<file path="src/rtl/digit_sequencer.sv">
// Debounced up/down 3-bit code sequencer driving a seven-segment decoder {A,B,C}.
// Optional auto-run stepping is built when DIGIT_SEQUENCER_AUTO_RUN_EN is defined.
module digit_sequencer #(
  parameter int DEBOUNCE_CYCLES = 4,
  parameter int TICK_DIV        = 8
) (
  input  logic clk,
  input  logic rst_n,
  input  logic btn_up,
  input  logic btn_dn,
  input  logic clr,
`ifdef DIGIT_SEQUENCER_AUTO_RUN_EN
  input  logic run,
`endif
  output logic A,
  output logic B,
  output logic C,
  output logic upd
);

  localparam logic [7:0] CNT_LAST = 8'(DEBOUNCE_CYCLES - 1);

  // index 0 = btn_up, index 1 = btn_dn
  logic [1:0]      btn_meta;
  logic [1:0]      btn_sync;
  logic [1:0]      deb;
  logic [1:0][7:0] cnt;
  logic [1:0]      rise;
  logic            tick;
  logic [2:0]      code;
  logic [2:0]      code_nxt;

  always_ff @(posedge clk or negedge rst_n) begin
    if (!rst_n) begin
      btn_meta <= '0;
      btn_sync <= '0;
    end else begin
      btn_meta <= {btn_dn, btn_up};
      btn_sync <= btn_meta;
    end
  end

  // A level change is accepted only after DEBOUNCE_CYCLES consecutive differing samples.
  always_ff @(posedge clk or negedge rst_n) begin
    if (!rst_n) begin
      deb <= '0;
      cnt <= '0;
    end else begin
      for (int i = 0; i < 2; i++) begin
        if (btn_sync[i] == deb[i]) begin
          cnt[i] <= '0;
        end else if (cnt[i] == CNT_LAST) begin
          deb[i] <= btn_sync[i];
          cnt[i] <= '0;
        end else begin
          cnt[i] <= cnt[i] + 8'd1;
        end
      end
    end
  end

  always_comb begin
    rise = '0;
    for (int i = 0; i < 2; i++) begin
      rise[i] = btn_sync[i] & ~deb[i] & (cnt[i] == CNT_LAST);
    end
  end

`ifdef DIGIT_SEQUENCER_AUTO_RUN_EN
  localparam int             PW         = (TICK_DIV > 1) ? $clog2(TICK_DIV) : 1;
  localparam logic [PW-1:0]  PRESC_LAST = PW'(TICK_DIV - 1);

  logic          run_meta;
  logic          run_sync;
  logic [PW-1:0] presc;

  always_ff @(posedge clk or negedge rst_n) begin
    if (!rst_n) begin
      run_meta <= 1'b0;
      run_sync <= 1'b0;
    end else begin
      run_meta <= run;
      run_sync <= run_meta;
    end
  end

  always_ff @(posedge clk or negedge rst_n) begin
    if (!rst_n) begin
      presc <= '0;
    end else if (!run_sync || clr) begin
      presc <= '0;
    end else if (presc == PRESC_LAST) begin
      presc <= '0;
    end else begin
      presc <= presc + PW'(1);
    end
  end

  assign tick = run_sync & (presc == PRESC_LAST);
`else
  assign tick = 1'b0;
`endif

  // Simultaneous up and down cancel each other and also swallow a coincident tick.
  always_comb begin
    code_nxt = code;
    if (clr) begin
      code_nxt = 3'd0;
    end else if (rise[0] && rise[1]) begin
      code_nxt = code;
    end else if (rise[0]) begin
      code_nxt = code + 3'd1;
    end else if (rise[1]) begin
      code_nxt = code - 3'd1;
    end else if (tick) begin
      code_nxt = code + 3'd1;
    end
  end

  always_ff @(posedge clk or negedge rst_n) begin
    if (!rst_n) begin
      code <= 3'd0;
      upd  <= 1'b0;
    end else begin
      code <= code_nxt;
      upd  <= (code_nxt != code);
    end
  end

  assign {A, B, C} = code;

endmodule

</file>
<file path="config.mk">
export PLATFORM = ihp-sg13g2
export DESIGN_NAME = digit_sequencer
export DESIGN_NICKNAME = d
export VERILOG_FILES = /design/src/rtl/digit_sequencer.sv
export SDC_FILE = /design/constraint.sdc
export NUM_CORES = 1
export LEC_CHECK = 0
export BUFFER_PORTS_ARGS = -buffer_cell sg13g2_buf_2
export CORE_ASPECT_RATIO = 0.7
export CORE_MARGIN = 18
export CORE_UTILIZATION = 30
export CTS_BUF_LIST = sg13g2_buf_4 sg13g2_buf_8 sg13g2_buf_16
export DETAILED_ROUTE_END_ITERATION = 7
export GPL_TIMING_DRIVEN = 0
export PLACE_DENSITY = 0.47
export SLEW_MARGIN = 15
export SYNTH_ARGS = -nofsm -noshare
export SYNTH_HDL_FRONTEND = slang
export SYNTH_SLANG_ARGS = --single-unit
export TNS_END_PERCENT = 1
</file>
<file path="constraint.sdc">
create_clock -name clk -period 1.2 [get_ports clk]
set_input_delay 0.06 -clock clk [delete_from_list [all_inputs] [get_ports clk]]
set_output_delay 0.06 -clock clk [all_outputs]
set_load 0.03 [all_outputs]
</file>
==> results of run 1 <==
synth_stat cells:
master,count,share of area [%]
or4_1,4,2.7
nor3_1,5,2.1
nand2b_1,2,0.84
dfrbpq_1,26,59
nand3_1,5,2.1
nor2_1,21,7.1
inv_1,4,1.0
mux2_1,5,4.2
nor2b_1,1,0.42
nand3b_1,2,1.2
xnor2_1,10,6.8
and3_1,1,0.59
nor3_2,1,0.76
a21oi_1,2,0.84
nand4_1,2,1.0
and2_1,2,0.84
or3_1,1,0.59
nor4_2,1,1.0
nand2_1,5,1.7
xor2_1,6,4.1
o21ai_1,2,0.84
cells by family after synthesis:
kind of cell	share of synthesized area, %
muxes	4.22
and+or+nand+nor	23.0
buffers and inverters	1.01
DFF	59.3
xor gates and xnor gates	10.8
AOI/OAI and AO/OA	1.69
cell usage in the layout, fill, tap and decap left out:
master and n:
buf_1 8, nor2_1 21, o21ai_1 2, nand2b_1 2, nor2b_1 1, inv_1 6
or3_1 1, and2_1 2, buf_4 5, nand3b_1 2, xor2_1 6, nor4_2 1
nor3_1 4, nand4_1 2, and3_1 1, dlygate4sd3_1 2, xnor2_1 10, nor3_2 2
nand3_1 5, or4_1 4, dfrbpq_1 26, buf_2 8, mux2_1 5, nand2_1 5
a21oi_1 2
through the flow:
step | power (mW) | cells | hold WS, ns | cell area, um2
after floorplan | 1.57 | 108 | 0.0922 | 2150
after global placement | 1.65 | 116 | 0.151 | 2220
after detailed placement | 1.66 | 120 | 0.151 | 2250
after CTS | 2.01 | 129 | 0.0176 | 2370
after global routing | 2.08 | 133 | 0.0137 | 2400
final | 2.00 | 133 | 0.0204 | 2400
worst register-to-register path: stages (launching register included):
cell	delay (ns)
dfrbpq_1	0.20
or4_1	0.23
or4_1	0.23
or3_1	0.17
and3_1	0.10
nor3_2	0.07
worst paths after layout:
path	startpoint	endpoint	slack [ns]	cells past startpoint
worst max-delay path	cnt[6]	code[1]	0.07	5
worst min-delay path	clr	code[0]	0.02	2
worst max register to register	cnt[6]	code[1]	0.07	5
worst min register to register	btn_meta[0]	btn_sync[0]	0.20	0
max in group asynchronous	rst_n	cnt[13]	0.69	3
min in group asynchronous	rst_n	deb[1]	0.21	2
flip-flops by register name, summed over array words and instances (netlist names):
signal,count
btn_sync,2
upd,1
code,3
cnt,16
deb,2
btn_meta,2
layer usage:
layer,vias up,wire length [um]
Metal5,-,0
Metal4,0,2
Metal3,2,1550
Metal2,346,1370
Metal1,435,-
where the power goes:
part	total [mW]	switching, mW	internal [mW]
clock network	0.348	0.189	0.159
registers	1.38	0.0639	1.32
logic	0.268	0.150	0.117
repair_timing:
| item | 4_1_cts | 5_1_grt |
|---|---|---|
| hold buffers | 2 | 0 |
| setup buffers | 0 | 4 |
| endpoints found under the setup margin | 0 | 4 |
| hold endpoints to repair | 2 | 0 |
| gates resized for setup | 0 | 1 |
layout make-up:
class / count / area share (%)
sequential: 26 / 53.0
multi-input combinational: 78 / 35.8
clock inverter: 2 / 0.453
inverter: 4 / 0.906
timing repair buffer: 18 / 6.80
clock buffer: 5 / 3.02
==> results.py, run 1 <==
metrics = {
    "timing": {
        "setup_tns_ns": 0,
        "hold_violations": 0,
        "fin_crit_ns": 1.13,
        "skew_ns": 0.00349,
        "fin_crit_sh_pct": 93.8,
        "fmax_mhz": 888,
        "finalSetupViolCount": 0,
        "drv_fanout": 0,
        "fin_ws_ns": 0.0743,
        "relSlewSlack_pct": 87.1,
        "maxSlewViolCount": 0,
        "worst_pin_slew_ns": 0.323,
    },
    "placement": {
        "hpwl_um": 2110,
        "post-place-ws_ns": 0.0301,
        "port_buffers": 8,
        "routabilityCongestion": 0.454,
    },
    "drt": {
        "antenna_left": 0,
        "avgRoutedWirePerCell_um": 22.0,
        "routed_wl_um": 2920,
        "drt-pass1-iter-count": 4,
        "drc": 0,
        "vias": 783,
        "viasPerCell": 5.89,
        "drtIter0Drc": 28,
    },
    "global_routing": {
        "grt_max_degree": 9,
        "top_usage_layer": "Metal2",
        "grt_use_total_pct": 3.04,
        "first_global_vias": 851,
        "grt_pass1_wl_um": 4870,
        "use_metal3_pct": 5.70,
        "grt.metal2_usage_pct": 6.57,
        "antenna_found_initial": 0,
        "overflow": 0,
        "grtUsagemetal4_pct": 0,
    },
    "synth": {
        "synth_nets": 113,
        "syn_area_um2": 2150,
        "syn-instance-count": 108,
        "seq_area_frac_synth_pct": 59.3,
        "yosysWarnings": 1,
        "synth_cell_type_count": 21,
        "syn_area_per_cell_um2": 19.9,
        "yosys_register_bits": 26,
    },
    "power": {
        "power.leakage_nw": 289,
        "ir_drop_mv": 2.86,
        "power.density_nw_per_um2": 831,
    },
    "cts": {
        "clk_path_buf_depth": 2,
        "clkTransAtPathRegs_ns": 0.05,
        "htreeDepth": 2,
        "cts_root_buf": "buf_4",
        "numCtsBuffers": 5,
        "clock_sinks": 26,
        "clk_latency_ns": 0.20,
        "cts_tree": "done",
    },
    "worst_setup_path": {
        "cpMaxStageDelayCell": "or4_1",
        "crit_path_end_kind": "register",
        "cp_slowest_stage_delay_ns": 0.23,
        "crit_type": "register to register",
        "crit_arrival_ns": 1.20,
        "required_ns": 1.28,
        "crit_top_cell": "or4_1",
        "critPathLaunchType": "register",
        "cp_max_fo": 4,
        "path_buf_inv": 0,
        "cp_top_family": "simple AND/OR/NAND/NOR gates",
        "path_cells": "or4_1 > or4_1 > or3_1 > and3_1 > nor3_2",
    },
    "die": {
        "top_level_ports": 9,
        "die-area_um2": 14600,
        "start_util_pct": 31.3,
        "taps": 0,
        "core_region_area_um2": 6860,
        "die_h_um": 107,
        "rows": 18,
        "fp.dieW_um": 137,
    },
    "final_layout": {
        "multiInputGateArea_um2": 860,
        "diodes": 0,
        "nets": 138,
        "fillCellCount": 441,
        "drive_gt1_share_pct": 12.0,
        "utilization_pct": 35.0,
        "seq_area_um2": 1270,
        "syn_to_final_growth_pct": 11.8,
    },
    "hold_path": {
        "worstHoldPathType": "input pin to register",
    },
    "status": {
        "status": "finished clean",
    },
    "job": {
        "drv_cap": 0,
    },
}
No activity file was read; power rests on OpenSTA's default activity.
==> inputs of run 2 (changes only) <==
Settings changed: CORE_MARGIN 18 to 35.
==> results.py, run 2 (synthesis results as in run 1) <==
metrics = {
    "timing": {
        "fin_ws_ns": 0.0194,
        "skew_ns": 0.00590,
        "finalSetupViolCount": 0,
        "maxSlewViolCount": 0,
        "relSlewSlack_pct": 86.0,
        "fin_crit_sh_pct": 98.4,
        "fmax_mhz": 847,
        "fin_crit_ns": 1.18,
        "setup_tns_ns": 0,
        "drv_fanout": 0,
        "hold_violations": 0,
        "grt_setup_unrepaired": "true",
        "worst_pin_slew_ns": 0.351,
    },
    "drt": {
        "drtIter0Drc": 24,
        "avgRoutedWirePerCell_um": 24.4,
        "metal2_length_um": 1580,
        "antenna_left": 0,
        "wl_metal3_um": 1580,
        "drt-pass1-iter-count": 3,
        "routed_wl_um": 3170,
        "vias": 759,
        "viasPerCell": 5.84,
        "drc": 0,
        "metal4_length_um": 2,
    },
    "worst_setup_path": {
        "path_cells": "or4_1 > or4_1 > or3_1 > and3_1 > nor3_2",
        "r2r_start": "cnt[5]",
        "crit_path_end_kind": "register",
        "required_ns": 1.28,
        "cpMaxStageDelayCell": "or4_1",
        "crit_arrival_ns": 1.26,
        "path_buf_inv": 0,
        "crit_top_cell": "or4_1",
        "cp_max_fo": 4,
        "critPathLaunchType": "register",
        "crit_type": "register to register",
        "cp_slowest_stage_delay_ns": 0.26,
        "ff2ff_path_depth": 5,
        "reg2reg_to": "code[1]",
        "cp_top_family": "simple AND/OR/NAND/NOR gates",
        "reg2reg_slack_ns": 0.02,
    },
    "hold_path": {
        "worstHoldPathType": "input pin to register",
        "holdPathStages": 2,
        "hold_path_end": "code[1]",
        "hold_start": "clr",
    },
    "die": {
        "rows": 17,
        "start_util_pct": 33.2,
        "core_region_area_um2": 6480,
        "die-area_um2": 24100,
        "die_h_um": 141,
        "taps": 0,
        "fp.dieW_um": 171,
        "top_level_ports": 9,
    },
    "final_layout": {
        "final_common_cell": "dfrbpq_1",
        "syn_to_final_growth_pct": 11.1,
        "diodes": 0,
        "final_cell_mix": "26 x dfrbpq_1, 21 x nor2_1, 10 x xnor2_1, 8 x buf_2",
        "drive_gt1_share_pct": 13.1,
        "largest_register_ff_count": 16,
        "largestRegisters": "cnt x16, code x3",
        "nets": 135,
        "stdcell_count": 130,
        "regMostFlops": "cnt",
        "fillCellCount": 407,
        "seq_area_um2": 1270,
        "multiInputGateArea_um2": 867,
    },
    "placement": {
        "post-place-ws_ns": 0.0455,
        "hpwl_um": 2320,
        "dp.cells": 121,
        "routabilityCongestion": 0.476,
        "port_buffers": 8,
    },
    "job": {
        "drv_cap": 0,
    },
    "global_routing": {
        "antenna_found_initial": 0,
        "grt_use_total_pct": 1.90,
        "grt_pass1_wl_um": 4970,
        "overflow": 0,
        "first_global_vias": 818,
        "grt_max_degree": 9,
    },
    "cts": {
        "clkTransAtPathRegs_ns": 0.05,
        "numCtsBuffers": 5,
        "cts_setup_buffers": 0,
        "cts_root_buf": "buf_4",
        "clk_latency_ns": 0.20,
        "htreeDepth": 2,
        "clock_sinks": 26,
        "cts_tree": "done",
        "clk_path_buf_depth": 2,
    },
    "power": {
        "power.density_nw_per_um2": 839,
        "power.leakage_nw": 265,
        "ir_drop_mv": 5.52,
    },
    "status": {
        "status": "finished clean",
    },
}
## run 2: cell types whose count changed in the layout (fill, tap and decap cells not counted)
cell	before	now
nor3_2	2	3
buf_1	8	5
nor3_1	4	3
## run 2: worst max-delay path by stage
stage,from,end,cells past startpoint
5_1_grt,cnt[5],code[1],5
6_report,cnt[5],code[1],5
3_5_place_dp,cnt[5],code[1],5
4_1_cts,cnt[5],code[1],5
2_1_floorplan,cnt[5],code[1],5
3_3_place_gp,cnt[5],code[1],5
## run 2: per-layer routing
layer | global-route usage [%] | up-vias | part of all wire [%]
Metal3 | 3.41 | 2 | 50
Metal4 | 0 | 0 | 0.063
Metal1 | - | 432 | -
Metal2 | 4.26 | 325 | 50
Metal5 | 0 | - | 0
## run 2: power breakdown
group / internal, mW / switching [mW]
clock: 0.159 / 0.191
combinational: 0.118 / 0.152
sequential: 1.32 / 0.0656
total: 1.59 / 0.409
## run 2: layout make-up
class / instances / share of cell area, %
Timing Repair Buffer: 15 / 5.93
Clock inverter: 2 / 0.456
Multi-Input combinational cell: 78 / 36.3
Sequential cell: 26 / 53.3
Clock buffer: 5 / 3.04
Inverter: 4 / 0.912
## run 2: stage by stage
stage	cell area [um2]	hold WS, ns	util [%]	power, mW
after floorplan	2150	0.0922	-	1.57
after global placement	2220	0.152	34.3	1.66
after detailed placement	2260	0.152	34.8	1.67
after CTS	2370	0.0155	36.6	2.03
after global routing	2390	0.0106	36.9	2.09
final	2390	0.0223	36.9	2.00
## run 2: what timing repair did
action / 4_1_cts / 5_1_grt
endpoints found under the hold margin: 2 / 0
resized for setup: 0 / 2
hold buffers: 2 / 0
endpoints found under the setup margin: 0 / 2
==> inputs of run 3 (changes only) <==
Settings changed: CELL_PAD_IN_SITES_DETAIL_PLACEMENT set to 1, CELL_PAD_IN_SITES_GLOBAL_PLACEMENT set to 2, CORE_ASPECT_RATIO 0.7 to 1.4, CTS_BUF_LIST sg13g2_buf_4 sg13g2_buf_8 sg13g2_buf_16 to unset, PLACE_DENSITY 0.47 to 0.62.
==> results.py, run 3 (synthesis results as in run 1) <==
metrics = {
    "cts": {
        "clk_path_buf_depth": 2,
        "clk_latency_ns": 0.20,
        "numCtsBuffers": 5,
        "htreeDepth": 2,
        "clkTransAtPathRegs_ns": 0.04,
        "cts_root_buf": "buf_4",
        "cts_tree": "done",
        "clock_sinks": 26,
    },
    "global_routing": {
        "first_global_vias": 858,
        "overflow": 0,
        "grt_use_total_pct": 2.10,
        "grt_max_degree": 9,
        "grt_pass1_wl_um": 5510,
        "antenna_found_initial": 0,
    },
    "placement": {
        "dp.cells": 121,
        "port_buffers": 8,
        "hpwl_um": 2520,
        "routabilityCongestion": 0.469,
        "post-place-ws_ns": 0.0231,
    },
    "power": {
        "ir_drop_mv": 6.25,
        "power.leakage_nw": 264,
        "power_mw": 1.99,
        "power.density_nw_per_um2": 830,
    },
    "worst_setup_path": {
        "cp_top_family": "simple AND/OR/NAND/NOR gates",
        "path_cells": "or4_1 > or4_1 > buf_1 > nand3_1 > buf_1 > a21oi_1 > nor3_2",
        "cpMaxStageDelayCell": "or4_1",
        "required_ns": 1.27,
        "cp_max_fo": 4,
        "crit_path_end_kind": "register",
        "crit_arrival_ns": 1.22,
        "crit_type": "register to register",
        "cp_slowest_stage_delay_ns": 0.24,
        "path_buf_inv": 2,
        "critPathLaunchType": "register",
    },
    "final_layout": {
        "nets": 139,
        "final_common_cell": "dfrbpq_1",
        "stdcell_count": 134,
        "largestRegisters": "cnt x16, code x3",
        "syn_to_final_growth_pct": 11.8,
        "final_cell_mix": "26 x dfrbpq_1, 21 x nor2_1, 10 x xnor2_1, 9 x buf_1, 8 x buf_2",
        "diodes": 0,
        "seq_area_um2": 1270,
        "largest_register_ff_count": 16,
        "regMostFlops": "cnt",
        "multiInputGateArea_um2": 853,
        "drive_gt1_share_pct": 11.2,
        "fillCellCount": 482,
    },
    "timing": {
        "fin_crit_ns": 1.15,
        "fin_ws_ns": 0.0483,
        "maxSlewViolCount": 0,
        "finalSetupViolCount": 0,
        "drv_fanout": 0,
        "whs_ns": 0.0307,
        "skew_ns": 0.00354,
        "fmax_mhz": 868,
        "relSlewSlack_pct": 87.2,
        "fin_crit_sh_pct": 96.0,
        "hold_violations": 0,
        "worst_pin_slew_ns": 0.320,
    },
    "drt": {
        "routed_wl_um": 3370,
        "drt-pass1-iter-count": 4,
        "drc": 0,
        "drtIter0Drc": 36,
        "viasPerCell": 5.98,
        "avgRoutedWirePerCell_um": 25.1,
        "antenna_left": 0,
        "vias": 801,
    },
    "die": {
        "start_util_pct": 32.0,
        "top_level_ports": 9,
        "core_region_area_um2": 6710,
        "die-area_um2": 24100,
        "die_h_um": 170,
        "taps": 0,
        "fp.dieW_um": 142,
        "rows": 25,
    },
    "hold_path": {
        "worstHoldPathType": "input pin to register",
    },
    "status": {
        "status": "finished clean",
    },
    "job": {
        "drv_cap": 0,
    },
}
-- run 3: cell types whose count changed in the layout (fill, tap and decap cells not counted), sizes merged --
| cell | change |
|---|---|
| buf | +4 |
-- run 3: metal layers --
metal	up-vias	routed length, um	GRT usage, %	share of wire [%]
Metal2	352	2060	5.66	61
Metal1	439	-	-	-
Metal3	10	1220	3.02	36
Metal4	0	86	0	2.6
Metal5	-	0	0	0
-- run 3: area by class of cell --
cell class | instances | share of cell area, %
flip-flops and latches | 26 | 53.0
multi-input cells | 78 | 35.5
repair buffers | 19 | 7.10
clock buffers | 5 | 3.02
inverters | 4 | 0.906
clock inverters | 2 | 0.453
-- run 3: path summary, 6_finish.rpt --
kind / start / endpoint / slack [ns] / cells after the start
hold / removal: clr / code[0] / 0.03 / 2
hold reg to reg: btn_meta[0] / btn_sync[0] / 0.20 / 0
setup / recovery: cnt[6] / code[1] / 0.05 / 7
max in group asynchronous: rst_n / cnt[12] / 0.75 / 3
min in group asynchronous: rst_n / cnt[2] / 0.33 / 3
setup reg to reg: cnt[6] / code[1] / 0.05 / 7
-- run 3: power breakdown --
group	switching, mW	internal (mW)
sequential	0.0696	1.32
combinational	0.151	0.119
clock	0.179	0.159
-- run 3: timing repair --
item                                    in CTS  in global routing
gates resized for setup                      0                  0
hold buffers                                 2                  0
hold endpoints to repair                     2                  0
endpoints found under the setup margin       0                  3
setup buffers                                0                  4
-- run 3: worst reg2reg max path, delay by kind of cell (launching register included) --
| kind | cells | stage delay (ns) |
|---|---|---|
| AO/OA/AOI/OAI | 1 | 0.07 |
| buffers and inverters | 2 | 0.17 |
| flip-flops | 1 | 0.21 |
| AND/OR/NAND/NOR | 4 | 0.59 |
-- run 3: per-stage QoR --
stage | util, % | setup TNS (ns) | instance area (um2)
after global routing | 35.8 | -0.0185 | 2400
final | 35.8 | 0 | 2400
after detailed placement | 33.6 | 0 | 2260
after floorplan | - | 0 | 2150
after global placement | 33.1 | 0 | 2220
after CTS | 35.4 | 0 | 2370
